### src/rtl/avalon_pipeline_bridge.sv
// Avalon-MM register stage: 2-entry command FIFO between slave and master ports,
// registered read-data return path and a credit counter capping outstanding reads.
module avalon_pipeline_bridge #(
  parameter int DW          = 32,
  parameter int AW          = 32,
  parameter int MAX_PENDING = 4
) (
  input  logic              wb_clk_i,
  input  logic              wb_rst_ni,
  input  logic [AW-1:0]     s_av_address_i,
  input  logic [DW/8-1:0]   s_av_byteenable_i,
  input  logic              s_av_read_i,
  input  logic              s_av_write_i,
  input  logic [DW-1:0]     s_av_writedata_i,
  output logic              s_av_waitrequest_o,
  output logic [DW-1:0]     s_av_readdata_o,
  output logic              s_av_readdatavalid_o,
  output logic [AW-1:0]     m_av_address_o,
  output logic [DW/8-1:0]   m_av_byteenable_o,
  output logic              m_av_read_o,
  output logic              m_av_write_o,
  output logic [DW-1:0]     m_av_writedata_o,
  output logic [7:0]        m_av_burstcount_o,
  input  logic              m_av_waitrequest_i,
  input  logic [DW-1:0]     m_av_readdata_i,
  input  logic              m_av_readdatavalid_i,
  output logic              resp_err_o
);

  localparam int BW = DW / 8;
  localparam int CW = $clog2(MAX_PENDING + 1);
  localparam int EW = 1 + AW + BW + DW;

  // Entry layout: {we, address, byteenable, writedata}; r_e0 is always the head.
  logic [EW-1:0] r_e0;
  logic [EW-1:0] r_e1;
  logic [1:0]    r_count;
  logic [CW-1:0] r_pending;
  logic          r_rdv;
  logic [DW-1:0] r_rdata;
  logic          r_err;

  logic          w_wait;
  logic          w_we;
  logic          w_push;
  logic          w_pop;
  logic          w_inc;
  logic          w_dec;
  logic          w_spurious;
  logic [EW-1:0] w_new;

  // Stall decision uses registered state only, so no path from m_av_waitrequest_i.
  assign w_wait     = (r_count == 2'd2) | (r_pending == CW'(MAX_PENDING));
  assign w_we       = s_av_write_i;
  assign w_push     = (s_av_read_i | s_av_write_i) & ~w_wait;
  assign w_pop      = (r_count != 2'd0) & ~m_av_waitrequest_i;
  assign w_new      = {w_we, s_av_address_i, s_av_byteenable_i, s_av_writedata_i};
  assign w_inc      = w_push & ~w_we;
  assign w_dec      = r_rdv & (r_pending != {CW{1'b0}});
  assign w_spurious = r_rdv & (r_pending == {CW{1'b0}});

  // Command FIFO; a simultaneous push and pop can only happen with one entry held.
  always_ff @(posedge wb_clk_i or negedge wb_rst_ni) begin
    if (!wb_rst_ni) begin
      r_e0    <= {EW{1'b0}};
      r_e1    <= {EW{1'b0}};
      r_count <= 2'd0;
    end else begin
      case ({w_push, w_pop})
        2'b10: begin
          if (r_count == 2'd0) r_e0 <= w_new;
          else                 r_e1 <= w_new;
          r_count <= r_count + 2'd1;
        end
        2'b01: begin
          r_e0    <= r_e1;
          r_count <= r_count - 2'd1;
        end
        2'b11:   r_e0    <= w_new;
        default: r_count <= r_count;
      endcase
    end
  end

  // Credit counter, sticky spurious-response flag and registered response path.
  always_ff @(posedge wb_clk_i or negedge wb_rst_ni) begin
    if (!wb_rst_ni) begin
      r_pending <= {CW{1'b0}};
      r_err     <= 1'b0;
      r_rdv     <= 1'b0;
      r_rdata   <= {DW{1'b0}};
    end else begin
      case ({w_inc, w_dec})
        2'b10:   r_pending <= r_pending + CW'(1);
        2'b01:   r_pending <= r_pending - CW'(1);
        default: r_pending <= r_pending;
      endcase
      r_err <= r_err | w_spurious;
      r_rdv <= m_av_readdatavalid_i;
      if (m_av_readdatavalid_i) r_rdata <= m_av_readdata_i;
    end
  end

  assign s_av_waitrequest_o   = w_wait;
  assign s_av_readdata_o      = r_rdata;
  assign s_av_readdatavalid_o = r_rdv;
  assign m_av_address_o       = r_e0[EW-2 -: AW];
  assign m_av_byteenable_o    = r_e0[DW +: BW];
  assign m_av_writedata_o     = r_e0[DW-1:0];
  assign m_av_read_o          = (r_count != 2'd0) & ~r_e0[EW-1];
  assign m_av_write_o         = (r_count != 2'd0) & r_e0[EW-1];
  assign m_av_burstcount_o    = 8'h01;
  assign resp_err_o           = r_err;

endmodule

### config.mk
export PLATFORM = asap7
export DESIGN_NAME = avalon_pipeline_bridge
export DESIGN_NICKNAME = d
export VERILOG_FILES = /design/src/rtl/avalon_pipeline_bridge.sv
export SDC_FILE = /design/constraint.sdc
export NUM_CORES = 1
export LEC_CHECK = 0
export ABC_AREA = 1
export BUFFER_PORTS_ARGS = -buffer_cell BUFx2_ASAP7_75t_R
export CAP_MARGIN = 20
export CORE_UTILIZATION = 55
export CORNER = TC
export CTS_CLUSTER_DIAMETER = 50
export DETAILED_ROUTE_END_ITERATION = 10
export PLACE_DENSITY = 0.79
export SETUP_SLACK_MARGIN = 30.0
export SLEW_MARGIN = 20
export SYNTH_ARGS = -nofsm -noshare
export SYNTH_HDL_FRONTEND = slang
export SYNTH_SLANG_ARGS = --single-unit
export TNS_END_PERCENT = 50
### constraint.sdc
# times in ps, capacitances in fF
create_clock -name wb_clk_i -period 620 [get_ports wb_clk_i]
set_input_delay 31 -clock wb_clk_i [delete_from_list [all_inputs] [get_ports wb_clk_i]]
set_output_delay 31 -clock wb_clk_i [all_outputs]
set_load 3 [all_outputs]
==> results of run 1 <==
==> worst max-delay path: stages (launching register included) <==
cell and delay (ps):
DFFASRHQNx1 75, NAND2x2 17, OAI21x1 28, NOR2x2 34
NOR2x2 93, BUFx10 69, NOR2x1 20, BUFx2 24
OAI21x1 12
==> logic make-up (layout without fill, tap and decap cells) <==
family                 Yosys count  in the layout  synth area share, %
buffers and inverters          240            690                 12.2
AO/OA/AOI/OAI                  245            245                 18.0
other                            2            185               0.0667
XOR/XNOR                         4              4                0.489
flip-flops                     177            177                 51.2
AND/OR/NAND/NOR                265            265                 18.1
==> cells in the final DEF (no fill, tap or decap), drive strengths merged <==
cell,netlist,layout
BUF,127,563
NOR2,184,184
TIEHI,1,178
DFFASRHQN,177,177
AO21,171,171
INV,113,123
NAND2,73,73
OAI21,70,70
TIELO,1,7
XOR2,4,4
CKINVDC,0,4
AOI21,3,3
AND2,2,2
NOR3,2,2
AND3,2,2
OAI22,1,1
OR2,1,1
NAND3,1,1
==> registers in the layout, summed over array words and instances, names as in the netlist <==
name,flops
resp_err_o,1
s_av_readdatavalid_o,1
r_e0,69
r_e1,69
r_count,2
s_av_readdata_o,32
r_pending,3
==> where the power goes <==
group,internal (mW),switching (mW)
logic,0.413,0.529
clock network,0.133,0.144
registers,0.526,0.0756
total,1.07,0.749
==> stage by stage <==
| stage | power (mW) | hold slack, ps | cells |
|---|---|---|---|
| after floorplan | 1.39 | 9.84 | 1116 |
| after global placement | 1.43 | 54.5 | 1318 |
| after detailed placement | 1.47 | 54.8 | 1323 |
| after CTS | 1.81 | -32.7 | 1628 |
| after global routing | 1.88 | -0.0529 | 1678 |
| final | 1.82 | 0.931 | 1678 |
==> cell type report <==
type,count,area (um^2)
flip-flops and latches,177,67.1
fillers,1002,54.2
multi-input cells,514,48.0
repair buffers,545,41.3
tie cells,185,8.09
inverters,113,4.96
clock buffers,18,3.54
well taps,112,3.27
clock inverters,14,2.36
==> what timing repair did <==
action | in CTS | in global routing
hold endpoints to repair | 264 | 117
setup buffers | 0 | 0
hold buffers | 273 | 50
==> per-layer routing <==
metal  part of all wire [%]  vias up
M6                        0        0
M7                        0        -
M2                       31     5576
M5                      3.6        0
M1                        -     3874
M3                       53      819
M4                       12      131
==> worst min path at each step <==
stage / to / slack (ps) / depth (start not counted) / start
2_1_floorplan: r_count[0]$_DFFE_PN0P_ / 10 / 0 / wb_rst_ni
3_3_place_gp: s_av_readdata_o[17]$_DFFE_PN0P_ / 55 / 2 / m_av_readdata_i[17]
3_5_place_dp: s_av_readdata_o[26]$_DFFE_PN0P_ / 55 / 2 / m_av_readdata_i[26]
4_1_cts: r_e1[65]$_DFFE_PN0P_ / -33 / 2 / s_av_address_i[29]
5_1_grt: r_e1[58]$_DFFE_PN0P_ / -0.05 / 4 / s_av_address_i[22]
6_report: s_av_readdata_o[26]$_DFFE_PN0P_ / 0.9 / 4 / wb_rst_ni
==> impl_metrics.yaml, run 1 <==
placement:
  hpwl_mm: 1.69
  postPlaceCellArea_um2: 149
  pre_cts_slack_ps: 219
  place_congestion: 0.552
  portBuffers: 210
synth:
  synth_seq_cells: 177
  synth.most_common_cell: "NOR2x1"
  avgSynthCellArea_um2: 0.141
  synth_top_flop_cell: "DFFASRHQNx1"
  synth_common_cells: "NOR2x1, DFFASRHQNx1, AO21x1, INVx1, BUFx2"
  seq_area_frac_synth_pct: 51.2
  synthArstFlopShare_pct: 100
  synthCells: 933
  synth_top_cells_by_area: "DFFASRHQNx1, NOR2x1, AO21x1"
  ys_warn_count: 1
  yosys.area.top_type: "DFFASRHQNx1"
  synth_top_area_share_pct: 51.2
  yosys.cell_types.count: 25
  synth_area_um2: 131
critical_path:
  crit_start: "r_pending[0]$_DFFE_PN0P_"
  crit_end: "r_e0[7]$_DFFE_PN0P_"
  worst_ep_arrival_time_ps: 488
  r2r_slack_ps: 197
  worst-setup-path-type: "reg2reg"
  worstPathRequired_ps: 686
  start_kind: "flip-flop"
  cp-end-kind: "flip-flop"
  reg2reg_from: "r_pending[0]$_DFFE_PN0P_"
  rr_endpoint: "r_e0[7]$_DFFE_PN0P_"
  reg2reg_depth: 8
  cp_max_fo: 36
drt:
  ant_nets: 0
  wl_m2_um: 932
  first_pass_iters: 4
  drt-vias-per-instance: 6.20
  m3_length_mm: 1.57
  finalWirelength_mm: 2.98
  vias: 10400
  drc: 0
  drt_iter0_markers: 213
  dr_wl_m4_um: 366
  wl_per_cell_um: 1.77
cts:
  cts_made_buffers: 17
  cts_buffer_depth: 2
  htree_num_levels: 4
  clock_latency_ps: 87
  clkTransAtPathRegs_ps: 18
  cts_tree: "built"
  cts-root-buf: "BUFx4"
  post_cts_resized: 0
  cts.sinks: 177
sta:
  worstMarginPinSlew_ps: 223
  setup_violations: 0
  hold_viol: 0
  slew_violations: 0
  fin_crit_ps: 423
  setup-tns-final_ps: 0
  post-route-period-util_pct: 68.2
  rsz0062_at_grt: "false"
  fmax_ghz: 2.37
  skew_ps: 8.15
  worst_slack_ps: 197
  slew_headroom_pct: 30.2
floorplanning:
  num_rows: 56
  die-area_um2: 304
  start_util_pct: 56.3
  die_w_um: 17.4
  ioPinCount: 219
  die_y_um: 17.4
  core-area_um2: 233
min_path:
  holdCritPathClass: "in2async"
flow_run:
  maxCapViolCount: 0
power:
  cellLeakagePower_nw: 115
  p_per_area_nw_per_um2: 10200
  irDropWorstVdd_mv: 4.79
layout:
  utilization_pct: 76.7
  nets: 1659
  layout-drive-gt1-share_pct: 37.7
  antenna_cells: 0
  fin_area_um2: 179
  syn_to_final_growth_pct: 36.2
global_routing:
  m2_usage_pct: 24.9
  use_m3_pct: 25.2
  grt.busiest_layer: "M3"
  grt-ovfl-total: 0
  grt_max_degree: 95
  grt_pass1_vias: 9965
  grt_usage_pct: 11.8
  m4_usage_pct: 4.33
  grt_first_pass_wirelength_mm: 4.71
status:
  status: "finished, final reports clean"
No activity file was read; power rests on OpenSTA's default activity.
==> run 2, diff against run 1 <==
- ABC_AREA: 1 -> 0
- clock period: 620 -> 414 ps (I/O delays scaled with it)
==> run 2 against run 1 <==
Against the previous run:
- maximum frequency increased by 17%
- clock-buffer cell count unchanged
- routed wire length rose by 14%
- combinational power rose by 68%
- largest cell class unchanged
- final cell count rose by 3.8%
- hold slack better by 1.8 ps
- flip-flop and latch count did not move
- design area is 3.8% higher
- non-clock buffer count shrank 8
- utilization decreased by 2.2 points
- critical endpoint is now r_e0[42]$_DFFE_PN0P_
- synthesized area grew 6.4%
==> impl_metrics.yaml, run 2 <==
status:
  status: "finished, final reports clean"
synth:
  yosys.cell_types.count: 26
  synth.most_common_cell: "INVx1"
  synth_top_area_share_pct: 48.1
  synth_common_cells: "INVx1, DFFASRHQNx1, BUFx2, NOR2x1, AO21x1"
  ys_warn_count: 1
  synthCells: 1033
  synth_area_um2: 139
  synth_top_cells_by_area: "DFFASRHQNx1, BUFx2, NOR2x1"
  synth_top_flop_cell: "DFFASRHQNx1"
  seq_area_frac_synth_pct: 48.1
  synth_seq_cells: 177
  yosys.area.top_type: "DFFASRHQNx1"
  avgSynthCellArea_um2: 0.135
  synthArstFlopShare_pct: 100
placement:
  hpwl_mm: 1.86
  dpl.cell_count: 1397
  portBuffers: 210
  place_congestion: 0.541
global_routing:
  grt_usage_pct: 12.6
  m2_usage_pct: 27.3
  grt_max_degree: 139
  grt_first_pass_wirelength_mm: 5.29
  grt-ovfl-total: 0
  grt.busiest_layer: "M2"
  grt_pass1_vias: 10858
  m4_usage_pct: 3.90
  use_m3_pct: 27.0
cts:
  cts_tree: "built"
  cts-root-buf: "BUFx4"
  cts.sinks: 177
  cts_made_buffers: 17
  clkTransAtPathRegs_ps: 21
  clock_latency_ps: 87
  htree_num_levels: 4
  cts_buffer_depth: 2
  cts_setup_buffers: 0
layout:
  syn_to_final_growth_pct: 32.9
  nets: 1719
  layout_commonest_cell: "BUFx2"
  fin_cells: 1742
  antenna_cells: 0
  layout-drive-gt1-share_pct: 45.3
  final_cell_mix: "BUFx2, TIEHIx1, INVx1, DFFASRHQNx1, NOR2x1"
drt:
  finalWirelength_mm: 3.40
  drt_iter0_markers: 368
  drc: 0
  first_pass_iters: 4
  wl_per_cell_um: 1.95
  ant_nets: 0
  vias: 11556
  drt-vias-per-instance: 6.63
critical_path:
  reg2reg_from: "r_count[1]$_DFFE_PN0P_"
  reg2reg_depth: 6
  r2r_slack_ps: 53
  cp-end-kind: "flip-flop"
  crit_start: "r_count[1]$_DFFE_PN0P_"
  worstPathRequired_ps: 480
  start_kind: "flip-flop"
  cp_max_fo: 76
  rr_endpoint: "r_e0[42]$_DFFE_PN0P_"
  worst-setup-path-type: "reg2reg"
  worst_ep_arrival_time_ps: 427
sta:
  setup_violations: 0
  fin_crit_ps: 361
  slew_violations: 0
  slew_headroom_pct: 36.2
  worstMarginPinSlew_ps: 204
  hold_viol: 0
  setup-tns-final_ps: 0
  fmax_ghz: 2.77
  skew_ps: 6.33
  post-route-period-util_pct: 87.3
  rsz0062_at_grt: "false"
power:
  irDropWorstVdd_mv: 7.48
  p_per_area_nw_per_um2: 16100
  cellLeakagePower_nw: 122
min_path:
  min_from: "m_av_readdata_i[2]"
  holdCritPathClass: "in2reg"
  hold_path_depth: 5
  hold_end: "s_av_readdata_o[2]$_DFFE_PN0P_"
floorplanning:
  num_rows: 58
  core-area_um2: 249
  ioPinCount: 219
  start_util_pct: 56.1
  die_w_um: 17.9
  die_y_um: 17.9
  die-area_um2: 321
flow_run:
  maxCapViolCount: 0
==> run 2: logic make-up (layout without fill, tap and decap cells) <==
kind of cell	count (synthesis)	in the layout	synth area share [%]
DFF	177	177	48.1
xor gates and xnor gates	3	3	0.345
other	2	185	0.0627
buffers and inverters	338	748	14.4
and+or+nand+nor	187	187	11.8
AOI/OAI and AO/OA	326	326	25.3
==> run 2: timing repair <==
| action | 4_1_cts | 5_1_grt |
|---|---|---|
| hold buffers | 289 | 23 |
| setup endpoints to repair | 0 | 0 |
| hold endpoints to repair | 251 | 18 |
==> run 2: area by class of cell <==
type	count	area [um^2]
well taps	116	3.38
inverters	179	7.86
multi-input cells	516	52.2
repair buffers	537	40.5
clock buffers	18	3.57
flip-flops and latches	177	67.1
fillers	1147	63.3
tie cells	185	8.09
clock inverters	14	2.64
==> run 2: routing by layer <==
| metal | wire [um] | share of wire, % |
|---|---|---|
| M4 | 492 | 14 |
| M6 | 0 | 0 |
| M5 | 131 | 3.9 |
| M3 | 1780 | 52 |
| M7 | 0 | 0 |
| M2 | 992 | 29 |
==> run 2: through the flow <==
stage               total power [mW]  setup WS (ps)  hold WS, ps  cell area (um^2)  utilization, %
floorplan                       2.22            152       -0.463               147               -
global placement                2.32           98.7         44.2               156            62.7
detailed placement              2.34           95.6         44.5               156            62.7
CTS                             2.94           86.9        -41.4               183            73.7
global route                    3.09           51.2       0.0325               185            74.6
finish                          2.99           52.7         2.78               185            74.6
==> run 2: critical path, stage by stage, from the launching register on <==
cell	delay [ps]
DFFASRHQNx1	87
AOI21x1	28
BUFx10	36
BUFx24	52
NOR2x1	25
AO32x1	31
OR2x2	19
==> run 2: worst max path at each step <==
stage	to	slack, ps
floorplan	r_e0[10]$_DFFE_PN0P_	152
global placement	r_e0[39]$_DFFE_PN0P_	99
detailed placement	r_e0[64]$_DFFE_PN0P_	96
CTS	m_av_write_o	87
global route	r_e0[41]$_DFFE_PN0P_	51
finish	r_e0[42]$_DFFE_PN0P_	53
==> run 2: where the power goes <==
| group | switching [mW] | internal (mW) | total, mW |
|---|---|---|---|
| Combinational | 0.805 | 0.780 | 1.58 |
| Clock | 0.223 | 0.203 | 0.426 |
| Sequential | 0.177 | 0.799 | 0.976 |
==> run 3, diff against run 2 <==
- CORE_UTILIZATION: 55 -> 51
- PLACE_DENSITY: 0.79 -> 0.77
- clock period: 414 -> 330 ps (I/O delays scaled with it)
==> run 3 against run 2 <==
Against the previous run:
- the run now ends with setup timing unresolved
- first-iteration DRC count grew 15%
- global-route usage shrank 0.90 points
- die area increased by 7.0%
- routed wire length rose by 7.1%
- maximum frequency decreased by 0.78%
- clock power rose by 29%
- largest power group unchanged
- largest cell class unchanged
- sequential power is 24% higher
- clock-buffer cell count is 1 lower
- utilization fell by 2.9 points
- hold slack worse by 1.1 ps
- via count rose by 5.6%
- critical path depth did not move
==> impl_metrics.yaml, run 3 (synthesis results as in run 2) <==
status:
  status: "complete, but fails checks"
  violations: "setup timing"
floorplanning:
  core-area_um2: 267
  die_y_um: 18.5
  num_rows: 60
  ioPinCount: 219
  die-area_um2: 344
  start_util_pct: 52.3
  die_w_um: 18.5
layout:
  syn_to_final_growth_pct: 37.1
  final_cell_mix: "BUFx2, TIEHIx1, INVx1, DFFASRHQNx1, NOR2x1"
  fin_cells: 1808
  layout-drive-gt1-share_pct: 47.3
  antenna_cells: 0
  layout_commonest_cell: "BUFx2"
  fin_area_um2: 191
  nets: 1781
critical_path:
  cp-end-kind: "flip-flop"
  worst_path_max_delay_cell: "OA211x2"
  worst_ep_arrival_time_ps: 443
  worstPathRequired_ps: 409
  path_cells: "BUFx3, INVx2, OA222x2, BUFx24, OA211x2, OR2x2"
  worst-setup-path-type: "reg2reg"
  start_kind: "flip-flop"
  critPathMaxStageDelay_ps: 93
  cp_max_fo: 78
global_routing:
  grt-ovfl-total: 0
  grt_pass1_vias: 10751
  grt_max_degree: 139
  grt_first_pass_wirelength_mm: 5.28
  grt_usage_pct: 11.7
power:
  irDropWorstVdd_mv: 14.6
  power_mw: 3.66
  cellLeakagePower_nw: 128
  p_per_area_nw_per_um2: 19200
placement:
  pre_cts_slack_ps: 31.8
  dpl.cell_count: 1406
  place_congestion: 0.551
  hpwl_mm: 1.87
  portBuffers: 210
  postPlaceCellArea_um2: 157
sta:
  hold_viol: 0
  worst_slack_ps: -34.1
  setup_violations: 23
  setup-tns-final_ps: -433
  slew_headroom_pct: 27.1
  fin_crit_ps: 364
  post-route-period-util_pct: 110
  skew_ps: 5.19
  rsz0062_at_grt: "true"
  worstMarginPinSlew_ps: 233
  slew_violations: 0
  fmax_ghz: 2.75
cts:
  htree_num_levels: 4
  cts_made_buffers: 17
  cts_buffer_depth: 2
  cts_tree: "built"
  clock_latency_ps: 86
  cts.sinks: 177
  clkTransAtPathRegs_ps: 23
  cts-root-buf: "BUFx4"
min_path:
  holdCritPathClass: "in2async"
flow_run:
  maxCapViolCount: 0
drt:
  drt-vias-per-instance: 6.75
  first_pass_iters: 4
  finalWirelength_mm: 3.64
  drt_iter0_markers: 423
  drc: 0
  vias: 12205
  wl_per_cell_um: 2.01
  ant_nets: 0
run 3: changes by cell type in the layout (fill, tap and decap cells not counted), moves of 2 or more:
cell,delta
CKINVDCx6p67,+3
BUFx2,+53
INVx5,-2
CKINVDCx5p33,-3
CKINVDCx10,+2
BUFx3,+7
run 3: critical path, delay by kind of cell, from the launching register on:
| kind | cells | cell delay, ps |
|---|---|---|
| AO/OA/AOI/OAI | 2 | 132 |
| buffers and inverters | 3 | 73 |
| AND/OR/NAND/NOR | 1 | 25 |
| flip-flops | 1 | 63 |
run 3: timing repair:
action	CTS	global route
setup buffers	3	2
gates cloned	0	0
pin swaps	0	2
endpoints found under the hold margin	242	93
endpoints found under the setup margin	31	110
hold buffers	289	76
run 3: layout make-up:
class	count	area (um^2)
fill	1170	75.6
sequential	177	67.1
multi-input combinational	516	52.3
timing repair buffer	599	45.7
tie	185	8.09
inverter	179	7.86
tap	120	3.50
clock buffer	17	3.37
clock inverter	15	3.30
run 3: report_power, final:
group          leakage (nW)  switching (mW)  internal (mW)
clock                  7.61           0.300          0.250
sequential             30.6           0.211           1.00
combinational          89.3           0.996          0.906
total                   128            1.51           2.16
run 3: metrics by stage:
| stage | util, % | hold slack [ps] |
|---|---|---|
| after floorplan | - | -4.66 |
| after global placement | 58.9 | 40.1 |
| after detailed placement | 58.9 | 40.3 |
| after CTS | 69.5 | -16.3 |
| after global routing | 71.7 | -0.303 |
| final | 71.7 | 1.67 |
run 3: path summary, 6_finish.rpt:
path                                             start                         endpoint  slack, ps  depth (start not counted)
worst max-delay path            r_count[0]$_DFFE_PN0P_              r_e0[5]$_DFFE_PN0P_        -34                          6
worst min-delay path                         wb_rst_ni  s_av_readdata_o[15]$_DFFE_PN0P_          2                          5
worst max register to register  r_count[0]$_DFFE_PN0P_              r_e0[5]$_DFFE_PN0P_        -34                          6
worst min register to register    resp_err_o$_DFF_PN0_             resp_err_o$_DFF_PN0_         56                          1
max in group asynchronous                    wb_rst_ni             r_e1[48]$_DFFE_PN0P_        255                          5
min in group wb_clk_i              s_av_writedata_i[5]              r_e1[5]$_DFFE_PN0P_          3                          5
run 3: routing by layer:
layer  vias up  routed length [um]  global-route usage [%]
M3        1162                1910                    24.7
M2        6449                1070                    25.6
M4         171                 499                    3.61
M6           0                   0                       0
M7           -                   0                       0
M5           2                 146                    3.08
M1        4421                   -                       -
